$ cat src/rtl/filter_arbiter_pkg.sv
// Shared filter constants: default sizing, pair word layout and field offsets.
// Used by the filter, arbiter and force-pipeline blocks.
package filter_arbiter_pkg;

    localparam int NUM_FILTER_DEFAULT        = 4;
    localparam int PARTICLE_ID_WIDTH_DEFAULT = 20;
    localparam int DATA_WIDTH_DEFAULT        = 32;
    localparam int PAIR_COUNT_WIDTH          = 32;

    // Pair word, MSB to LSB: {ref_id, neighbor_id, r2, dz, dy, dx}
    function automatic int pairWidth(input int idWidth, input int dataWidth);
        return 2 * idWidth + 4 * dataWidth;
    endfunction

    function automatic int dyLsb(input int dataWidth);
        return dataWidth;
    endfunction

    function automatic int dzLsb(input int dataWidth);
        return 2 * dataWidth;
    endfunction

    function automatic int r2Lsb(input int dataWidth);
        return 3 * dataWidth;
    endfunction

    function automatic int neighborLsb(input int dataWidth);
        return 4 * dataWidth;
    endfunction

    function automatic int refLsb(input int idWidth, input int dataWidth);
        return 4 * dataWidth + idWidth;
    endfunction

    localparam int DX_LSB             = 0;
    localparam int PAIR_WIDTH_DEFAULT = pairWidth(PARTICLE_ID_WIDTH_DEFAULT, DATA_WIDTH_DEFAULT);
    localparam int DY_LSB_DEFAULT     = dyLsb(DATA_WIDTH_DEFAULT);
    localparam int DZ_LSB_DEFAULT     = dzLsb(DATA_WIDTH_DEFAULT);
    localparam int R2_LSB_DEFAULT     = r2Lsb(DATA_WIDTH_DEFAULT);
    localparam int NBR_LSB_DEFAULT    = neighborLsb(DATA_WIDTH_DEFAULT);
    localparam int REF_LSB_DEFAULT    = refLsb(PARTICLE_ID_WIDTH_DEFAULT, DATA_WIDTH_DEFAULT);

    typedef struct packed {
        logic [PARTICLE_ID_WIDTH_DEFAULT-1:0] refId;
        logic [PARTICLE_ID_WIDTH_DEFAULT-1:0] neighborId;
        logic [DATA_WIDTH_DEFAULT-1:0]        r2;
        logic [DATA_WIDTH_DEFAULT-1:0]        dz;
        logic [DATA_WIDTH_DEFAULT-1:0]        dy;
        logic [DATA_WIDTH_DEFAULT-1:0]        dx;
    } pair_t;

endpackage

$ cat src/rtl/filter_arbiter_rr_priority_picker.sv
// Round-robin find-first: grants the first set request at or above the pointer,
// wrapping from the top index back to zero.
module rr_priority_picker
    import filter_arbiter_pkg::*;
#(
    parameter  int NUM_REQ   = NUM_FILTER_DEFAULT,
    localparam int IDX_WIDTH = $clog2(NUM_REQ)
) (
    input  logic [NUM_REQ-1:0]   i_request,
    input  logic [IDX_WIDTH-1:0] i_pointer,
    output logic [NUM_REQ-1:0]   o_grant,
    output logic [IDX_WIDTH-1:0] o_grantIdx
);

    logic                 w_found;
    logic [IDX_WIDTH-1:0] w_cand;

    always_comb begin
        o_grant    = '0;
        o_grantIdx = '0;
        w_found    = 1'b0;
        w_cand     = '0;
        for (int k = 0; k < NUM_REQ; k++) begin
            w_cand = IDX_WIDTH'((int'(i_pointer) + k) % NUM_REQ);
            if (!w_found && i_request[w_cand]) begin
                w_found         = 1'b1;
                o_grant[w_cand] = 1'b1;
                o_grantIdx      = w_cand;
            end
        end
    end

endmodule

$ cat src/rtl/filter_arbiter.sv
// Round-robin arbiter feeding one force pipeline from several filter pair buffers,
// with a read stage and an output stage (sel to pair_valid is two cycles).
module filter_arbiter
    import filter_arbiter_pkg::*;
#(
    parameter  int NUM_FILTER        = NUM_FILTER_DEFAULT,
    parameter  int PARTICLE_ID_WIDTH = PARTICLE_ID_WIDTH_DEFAULT,
    parameter  int DATA_WIDTH        = DATA_WIDTH_DEFAULT,
    localparam int PAIR_WIDTH        = pairWidth(PARTICLE_ID_WIDTH, DATA_WIDTH),
    localparam int IDX_WIDTH         = $clog2(NUM_FILTER)
) (
    input  logic                             clk,
    input  logic                             rst,
    input  logic [NUM_FILTER-1:0]            particle_pair_available,
    input  logic [NUM_FILTER*PAIR_WIDTH-1:0] filter_pair_data,
    output logic [NUM_FILTER-1:0]            sel,
    input  logic                             pipeline_stall,
    output logic [PARTICLE_ID_WIDTH-1:0]     ref_particle_id_out,
    output logic [PARTICLE_ID_WIDTH-1:0]     neighbor_particle_id_out,
    output logic [DATA_WIDTH-1:0]            r2_out,
    output logic [DATA_WIDTH-1:0]            dx_out,
    output logic [DATA_WIDTH-1:0]            dy_out,
    output logic [DATA_WIDTH-1:0]            dz_out,
    output logic                             pair_valid,
    output logic [IDX_WIDTH-1:0]             source_filter,
    output logic [PAIR_COUNT_WIDTH-1:0]      pair_count
);

    localparam int DY_OFF  = dyLsb(DATA_WIDTH);
    localparam int DZ_OFF  = dzLsb(DATA_WIDTH);
    localparam int R2_OFF  = r2Lsb(DATA_WIDTH);
    localparam int NBR_OFF = neighborLsb(DATA_WIDTH);
    localparam int REF_OFF = refLsb(PARTICLE_ID_WIDTH, DATA_WIDTH);

    logic [IDX_WIDTH-1:0]        r_rrPtr;
    logic [NUM_FILTER-1:0]       r_lastGrant;
    logic                        r_started;
    logic                        r_readValid;
    logic [IDX_WIDTH-1:0]        r_readIdx;
    logic                        r_pairValid;
    logic [IDX_WIDTH-1:0]        r_srcFilter;
    logic [PAIR_WIDTH-1:0]       r_pair;
    logic [PAIR_COUNT_WIDTH-1:0] r_pairCount;

    logic [NUM_FILTER-1:0]       w_request;
    logic [NUM_FILTER-1:0]       w_grant;
    logic [IDX_WIDTH-1:0]        w_grantIdx;
    logic                        w_grantAny;
    logic [IDX_WIDTH-1:0]        w_nextPtr;
    logic [PAIR_WIDTH-1:0]       w_readSlice;

    // Last cycle's grantee is masked out: its empty flag has not caught up with the read yet.
    assign w_request = (r_started && !pipeline_stall)
                     ? (particle_pair_available & ~r_lastGrant)
                     : '0;

    rr_priority_picker #(
        .NUM_REQ    (NUM_FILTER)
    ) u_picker (
        .i_request  (w_request),
        .i_pointer  (r_rrPtr),
        .o_grant    (w_grant),
        .o_grantIdx (w_grantIdx)
    );

    assign w_grantAny = |w_grant;
    assign sel        = w_grant;
    assign w_nextPtr  = (w_grantIdx == IDX_WIDTH'(NUM_FILTER - 1))
                      ? '0
                      : w_grantIdx + IDX_WIDTH'(1);

    always_comb begin
        w_readSlice = '0;
        for (int i = 0; i < NUM_FILTER; i++) begin
            if (r_readIdx == IDX_WIDTH'(i)) begin
                w_readSlice = filter_pair_data[i*PAIR_WIDTH +: PAIR_WIDTH];
            end
        end
    end

    // r_started keeps sel quiet for the first cycle after reset release.
    always_ff @(posedge clk or negedge rst) begin
        if (!rst) begin
            r_started   <= 1'b0;
            r_rrPtr     <= '0;
            r_lastGrant <= '0;
            r_readValid <= 1'b0;
            r_readIdx   <= '0;
        end else begin
            r_started   <= 1'b1;
            r_lastGrant <= w_grant;
            r_readValid <= w_grantAny;
            r_readIdx   <= w_grantAny ? w_grantIdx : '0;
            if (w_grantAny) begin
                r_rrPtr <= w_nextPtr;
            end
        end
    end

    always_ff @(posedge clk or negedge rst) begin
        if (!rst) begin
            r_pairValid <= 1'b0;
            r_srcFilter <= '0;
            r_pair      <= '0;
            r_pairCount <= '0;
        end else begin
            r_pairValid <= r_readValid;
            r_srcFilter <= r_readValid ? r_readIdx : '0;
            r_pair      <= r_readValid ? w_readSlice : '0;
            if (r_readValid) begin
                r_pairCount <= r_pairCount + PAIR_COUNT_WIDTH'(1);
            end
        end
    end

    assign pair_valid               = r_pairValid;
    assign source_filter            = r_srcFilter;
    assign pair_count               = r_pairCount;
    assign ref_particle_id_out      = r_pair[REF_OFF +: PARTICLE_ID_WIDTH];
    assign neighbor_particle_id_out = r_pair[NBR_OFF +: PARTICLE_ID_WIDTH];
    assign r2_out                   = r_pair[R2_OFF +: DATA_WIDTH];
    assign dz_out                   = r_pair[DZ_OFF +: DATA_WIDTH];
    assign dy_out                   = r_pair[DY_OFF +: DATA_WIDTH];
    assign dx_out                   = r_pair[DX_LSB +: DATA_WIDTH];

endmodule

$ cat config.mk
export PLATFORM = asap7
export DESIGN_NAME = filter_arbiter
export DESIGN_NICKNAME = d
export VERILOG_FILES = /design/src/rtl/filter_arbiter_pkg.sv /design/src/rtl/filter_arbiter_rr_priority_picker.sv /design/src/rtl/filter_arbiter.sv
export SDC_FILE = /design/constraint.sdc
export NUM_CORES = 1
export LEC_CHECK = 0
export BUFFER_PORTS_ARGS = -buffer_cell BUFx3_ASAP7_75t_R
export CAP_MARGIN = 20
export CORE_AREA = 1 1 29.4 29.6
export CORNER = BC
export CTS_BUF_LIST = BUFx16f_ASAP7_75t_R
export DETAILED_ROUTE_END_ITERATION = 6
export DIE_AREA = 0 0 30.4 30.6
export PLACE_DENSITY = 0.56
export SYNTH_ARGS = -nofsm -noshare
export SYNTH_HDL_FRONTEND = slang
export SYNTH_SLANG_ARGS = --single-unit
$ cat constraint.sdc
# times in ps, capacitances in fF
create_clock -name clk -period 270 [get_ports clk]
set_input_delay 0 -clock clk [delete_from_list [all_inputs] [get_ports clk]]
set_output_delay 0 -clock clk [all_outputs]
set_load 0.5 [all_outputs]
==> flow_metrics.tcl, run 1 <==
set metrics [dict create \
    clk_latency_ps 57 \
    n_fill_cell 4176 \
    holdWs_ps 1.03 \
    period_minus_slack_ps 247 \
    fin_setup_tns_ps 0 \
    num_io_pins 886 \
    finalNonFillerCells 3861 \
    worstSetupPathType "flip-flop to flip-flop" \
    dp_slack_ps 46.6 \
    layout_common_cells "BUFx3, BUFx2, INVx1" \
    drc 0 \
    area_growth_pct 70.4 \
    fp-row-count 105 \
    drive_above_1_share 0.620 \
    crit_required_ps 319 \
    total_power_mw 4.60 \
    num_vias 23801 \
    outcome "complete, no violations" \
    clk_pin_slew_ps 14 \
    maxCapViolCount 0 \
    cts_max_level 1 \
    min_path_type "primary input to flip-flop" \
    ir_worst_vdd_uv 4760 \
    cts_sinks 213 \
    yosysWarnings 1 \
    fin_crit_sh 0.913 \
    cts_resized 0 \
    die_w_um 30.4 \
    final_max_slew_viol_count 0 \
    rsz0062_at_grt "false" \
    yosysSeqAreaShare 0.384 \
    dpl_cell_area_um2 301 \
    p_leak_nw 206 \
    relSlewSlack 0.560 \
    cp-endpoint "r_pair[127]" \
    worst-r2r-setup-slack_ps 23 \
    cts_tree "done" \
    ys_ff_latch 213 \
    cts_buffer_depth 3 \
    final_core_util 0.446 \
    dieArea_um2 930 \
    viasPerCell 6.16 \
    max_slew.worst_pin.slew_ps 141 \
    crit_start "r_readIdx[1]" \
    finalSetupViolCount 0 \
    rr_startpoint "r_readIdx[1]" \
    dp.cells 3117 \
    cts_hold_buf 629 \
    antenna_cells 0 \
    grt_max_degree 83 \
    hold_viol_final 0 \
    ys_types 30 \
    cts_buffers 14 \
    synth.top_cells.by_area "DFFASRHQNx1, OA211x2, INVx1" \
    initial_utilization 0.262 \
    grt_pass1_vias 22617 \
    fin_area_um2 359 \
    finClkSkew_ps 6.43 \
    netlist_instances 1843 \
    hpwl_um 6960 \
    syn_area_per_cell_um2 0.114 \
    final_common_cell "BUFx3" \
    worst_slack_ps 23.5 \
    crit_arrival_ps 295 \
    postCtsSetupBuffers 0 \
    gp_congestion 0.614 \
    p_per_area_nw_per_um2 12800 \
    grt_pass1_wl_um 12800 \
    synth_top_area_cell "DFFASRHQNx1" \
    port_buffers 885 \
    drtPass1Iterations 4 \
    cp-start-kind "flip-flop" \
    routed_wl_um 8920 \
    cts-root-buf "BUFx16f" \
    cp_max_fo 82 \
    wl_per_cell_um 2.31 \
    grt_overflow 0 \
    nets 4272 \
    syn_area_um2 211 \
    synth_top_area_share 0.384 \
    critPathCaptureType "flip-flop" \
    die_h_um 30.6 \
    reg2reg_depth 7 \
    initialDrtViolationCount 614 \
    drtAntennaViolNets 0 \
    fmax_mhz 4060 \
    core_area_um2 804 \
    r2r-end "r_pair[127]" \
    grt_usage 0.111 \
]
==> per-layer routing <==
metal	track usage	vias up	wire (µm)
M1	-	9058	-
M5	0.0469	2	680
M6	0	0	0
M4	0.0607	571	1330
M2	0.220	12168	2870
M3	0.217	2002	4040
M7	0	-	0
==> final cells by class <==
class | count | area (µm²) | area share
Clock buffer | 15 | 4.81 | 0.0134
Clock inverter | 6 | 0.335 | 0.000935
Inverter | 544 | 23.8 | 0.0664
Multi-Input combinational cell | 951 | 96.2 | 0.268
Sequential cell | 213 | 80.7 | 0.225
Tap cell | 263 | 7.67 | 0.0214
Tie cell | 214 | 9.36 | 0.0261
Timing Repair Buffer | 1655 | 136 | 0.379
==> sequential cells by signal, summed over array words and instances (netlist names) <==
name / count
pair_count: 32
source_filter: 2
r_readIdx: 2
pair_valid: 1
r_started: 1
r_lastGrant: 4
r_rrPtr: 2
r_pair: 168
r_readValid: 1
==> worst min-delay path by stage <==
| stage | start | cells past startpoint | to | slack, ps |
|---|---|---|---|---|
| finish | filter_pair_data[398] | 6 | r_pair[62] | 1 |
| global route | filter_pair_data[348] | 6 | r_pair[12] | 0.07 |
| CTS | filter_pair_data[537] | 3 | r_pair[33] | -27 |
| detailed placement | rst | 1 | r_pair[157] | 17 |
| global placement | rst | 1 | r_pair[157] | 18 |
| floorplan | rst | 0 | pair_count[0] | -17 |
==> cells by family (layout without fill, tap and decap cells) <==
logic type             count (synthesis)  after routing  synth area share
buffers and inverters                678           2220             0.159
flip-flops                           213            213             0.384
AO/OA/AOI/OAI                        530            530             0.271
XOR/XNOR                              24             24            0.0186
AND/OR/NAND/NOR                      397            397             0.167
other                                  1            214          0.000208
==> cells in the mapped netlist <==
master         n
AND2x2       177
AND4x1         3
AO211x2        1
AO21x1       176
AO221x1        3
AO31x2         1
AO32x1         2
AOI21x1        1
AOI221x1       1
BUFx2        134
DFFASRHQNx1  213
INVx1        544
NAND2x1      173
NOR2x1         8
OA211x2      336
OA21x2         1
OAI21x1        8
OR2x2          9
OR2x4          1
OR3x1         11
OR3x2          3
OR3x4          3
OR4x1          5
OR4x2          1
OR5x1          2
OR5x2          1
TIEHIx1        1
XNOR2x1        5
XNOR2x2       18
XOR2x2         1
==> critical path, stage by stage (launching register included) <==
cell	delay [ps]
DFFASRHQNx1	48
BUFx6f	20
BUFx24	23
AND2x2	37
AO21x1	16
BUFx2	13
OA211x2	21
BUFx2	14
==> power by group <==
part	switching (mW)	internal (mW)
clock network	0.451	0.513
logic	0.957	1.50
registers	0.0848	1.09
total	1.49	3.10
No activity file was read; power rests on OpenSTA's default activity.
==> run 2, diff against run 1 <==
Settings changed: CORE_AREA 1 1 29.4 29.6 to 1 1 29.3 29.5, CTS_BUF_LIST BUFx16f_ASAP7_75t_R to BUFx4_ASAP7_75t_R, DIE_AREA 0 0 30.4 30.6 to 0 0 30.3 30.5.
==> flow_metrics.tcl, run 2 (synthesis gave the netlist of run 1 again) <==
set metrics [dict create \
    grt_pass1_wl_um 12800 \
    final_max_slew_viol_count 0 \
    drt-m2-wl_um 2960 \
    cts-root-buf "BUFx4" \
    drive_above_1_share 0.684 \
    n_fill_cell 4020 \
    seqPwrFrac 0.229 \
    crit_family "buffers and inverters" \
    total_power_mw 5.14 \
    p_leak_nw 236 \
    max_slew.worst_pin.slew_ps 169 \
    antenna_cells 0 \
    hold_path_startpoint "filter_pair_data[337]" \
    grt_pass1_vias 22667 \
    cts_sinks 213 \
    drtAntennaViolNets 0 \
    initial_utilization 0.263 \
    min_to "r_pair[1]" \
    cts_buffer_depth 3 \
    p_comb_frac 0.580 \
    dp.cells 3118 \
    viasPerCell 6.01 \
    grt_overflow 0 \
    ir_worst_vdd_uv 4200 \
    p_clk_frac 0.190 \
    crit_top_cell "BUFx2" \
    crit_path_cell_trace "BUFx6f, BUFx6f, OA211x2, BUFx2, INVx1, BUFx2, OA211x2, BUFx2, BUFx2" \
    crit_arrival_ps 328 \
    cts_buffers 41 \
    cp-start-kind "flip-flop" \
    dieArea_um2 924 \
    gp_congestion 0.613 \
    regMostFlops "r_pair" \
    grt_max_degree 57 \
    cts_max_level 2 \
    outcome "complete, but fails checks" \
    dr_wl_m3_um 4450 \
    finalSetupViolCount 9 \
    reg2reg_depth 9 \
    num_vias 27592 \
    largest_register_ffs 168 \
    intPower_mw 3.49 \
    min_path_cells 6 \
    hold_viol_final 41 \
    fmax_mhz 3680 \
    relSlewSlack 0.473 \
    crit_buf_inv 7 \
    layout_common_cells "BUFx2, BUFx3, INVx1" \
    final_common_cell "BUFx2" \
    wl_m4_um 1370 \
    clk_latency_ps 72 \
    die_h_um 30.5 \
    port_buffers 885 \
    nets 4982 \
    num_io_pins 886 \
    worstSetupPathType "flip-flop to flip-flop" \
    hpwl_um 6930 \
    area_growth_pct 94.5 \
    worst_slack_ps -2.05 \
    grt_usage 0.112 \
    cts_tree "done" \
    power_switching_mw 1.65 \
    cp_slowest_cell "DFFASRHQNx1" \
    wl_per_cell_um 2.10 \
    postCtsSetupBuffers 0 \
    dp_slack_ps 49.9 \
    min_path_type "primary input to flip-flop" \
    worst-r2r-setup-slack_ps -2 \
    top_layer "M6" \
    swShare 0.320 \
    maxCapViolCount 0 \
    die_w_um 30.3 \
    routed_wl_um 9660 \
    core_area_um2 801 \
    clk_pin_slew_ps 13 \
    rr_startpoint "r_readIdx[1]" \
    r2r-end "r_pair[55]" \
    period_minus_slack_ps 272 \
    crit_required_ps 326 \
    fp-row-count 105 \
    initialDrtViolationCount 661 \
    p_per_area_nw_per_um2 12500 \
    violations "hold timing, setup timing" \
    fin_crit_sh 1.01 \
    drc 0 \
    holdWs_ps -12.7 \
    max_stage_delay_ps 59 \
    cp_max_fo 52 \
    drtPass1Iterations 4 \
    finalNonFillerCells 4589 \
    finClkSkew_ps 4.53 \
    critPathCaptureType "flip-flop" \
]
-- run 2: cell types whose count changed in the layout (fill, tap and decap cells not counted), sizes merged --
| cell | change |
|---|---|
| INV | +2 |
| BUF | +726 |
-- run 2: metrics by stage --
step	util	TNS (ps)	hold slack, ps	instance area [µm²]
6_report	0.511	-8.92	-12.7	409
5_1_grt	0.511	-46.5	-20.7	409
4_1_cts	0.442	0	-43.7	354
3_5_place_dp	0.376	0	12.4	301
3_3_place_gp	0.376	0	12.1	301
2_1_floorplan	-	0	-16.9	220
-- run 2: how the worst max path moves through the flow --
| stage | from | endpoint | depth (start not counted) |
|---|---|---|---|
| floorplan | r_readValid | pair_count[31] | 5 |
| global placement | pair_count[0] | pair_count[31] | 5 |
| detailed placement | pair_count[0] | pair_count[31] | 5 |
| CTS | r_rrPtr[1] | sel[1] | 5 |
| global route | r_readIdx[1] | r_pair[55] | 9 |
| finish | r_readIdx[1] | r_pair[55] | 9 |
-- run 2: what timing repair did --
action / in CTS / in global routing
endpoints found under the hold margin: 390 / 176
hold buffers: 638 / 767
gates resized for setup: 0 / 0
-- run 2: power groups by stage --
stage | combinational, mW | sequential, mW | clock, mW
floorplan | 1.24 | 1.17 | 0
global placement | 2.00 | 1.19 | 0
detailed placement | 2.00 | 1.20 | 0
CTS | 2.40 | 1.18 | 0.991
global route | 3.10 | 1.19 | 1.04
finish | 2.98 | 1.18 | 0.979
-- run 2: final cells by class --
type                            instances  area (µm²)  share of cell area
Timing Repair Buffer                 2338         185               0.453
Multi-Input combinational cell        951        96.2               0.235
Sequential cell                       213        80.7               0.197
Inverter                              544        23.8              0.0582
Tie cell                              214        9.36              0.0229
Tap cell                              263        7.67              0.0187
Clock buffer                           58        5.92              0.0145
Clock inverter                          8       0.467             0.00114
-- run 2: worst reg2reg max path: stages, from the launching register on --
cell         delay (ps)
DFFASRHQNx1          59
BUFx6f               27
BUFx6f               25
OA211x2              69
BUFx2                15
INVx1                 5
BUFx2                12
OA211x2              18
BUFx2                13
BUFx2                13
-- run 2: per-layer routing --
| metal | up-vias | global-route usage |
|---|---|---|
| M7 | - | 0 |
| M6 | 0 | 0 |
| M5 | 6 | 0.0601 |
| M4 | 695 | 0.0610 |
| M3 | 2306 | 0.210 |
| M2 | 14093 | 0.222 |
| M1 | 10492 | - |
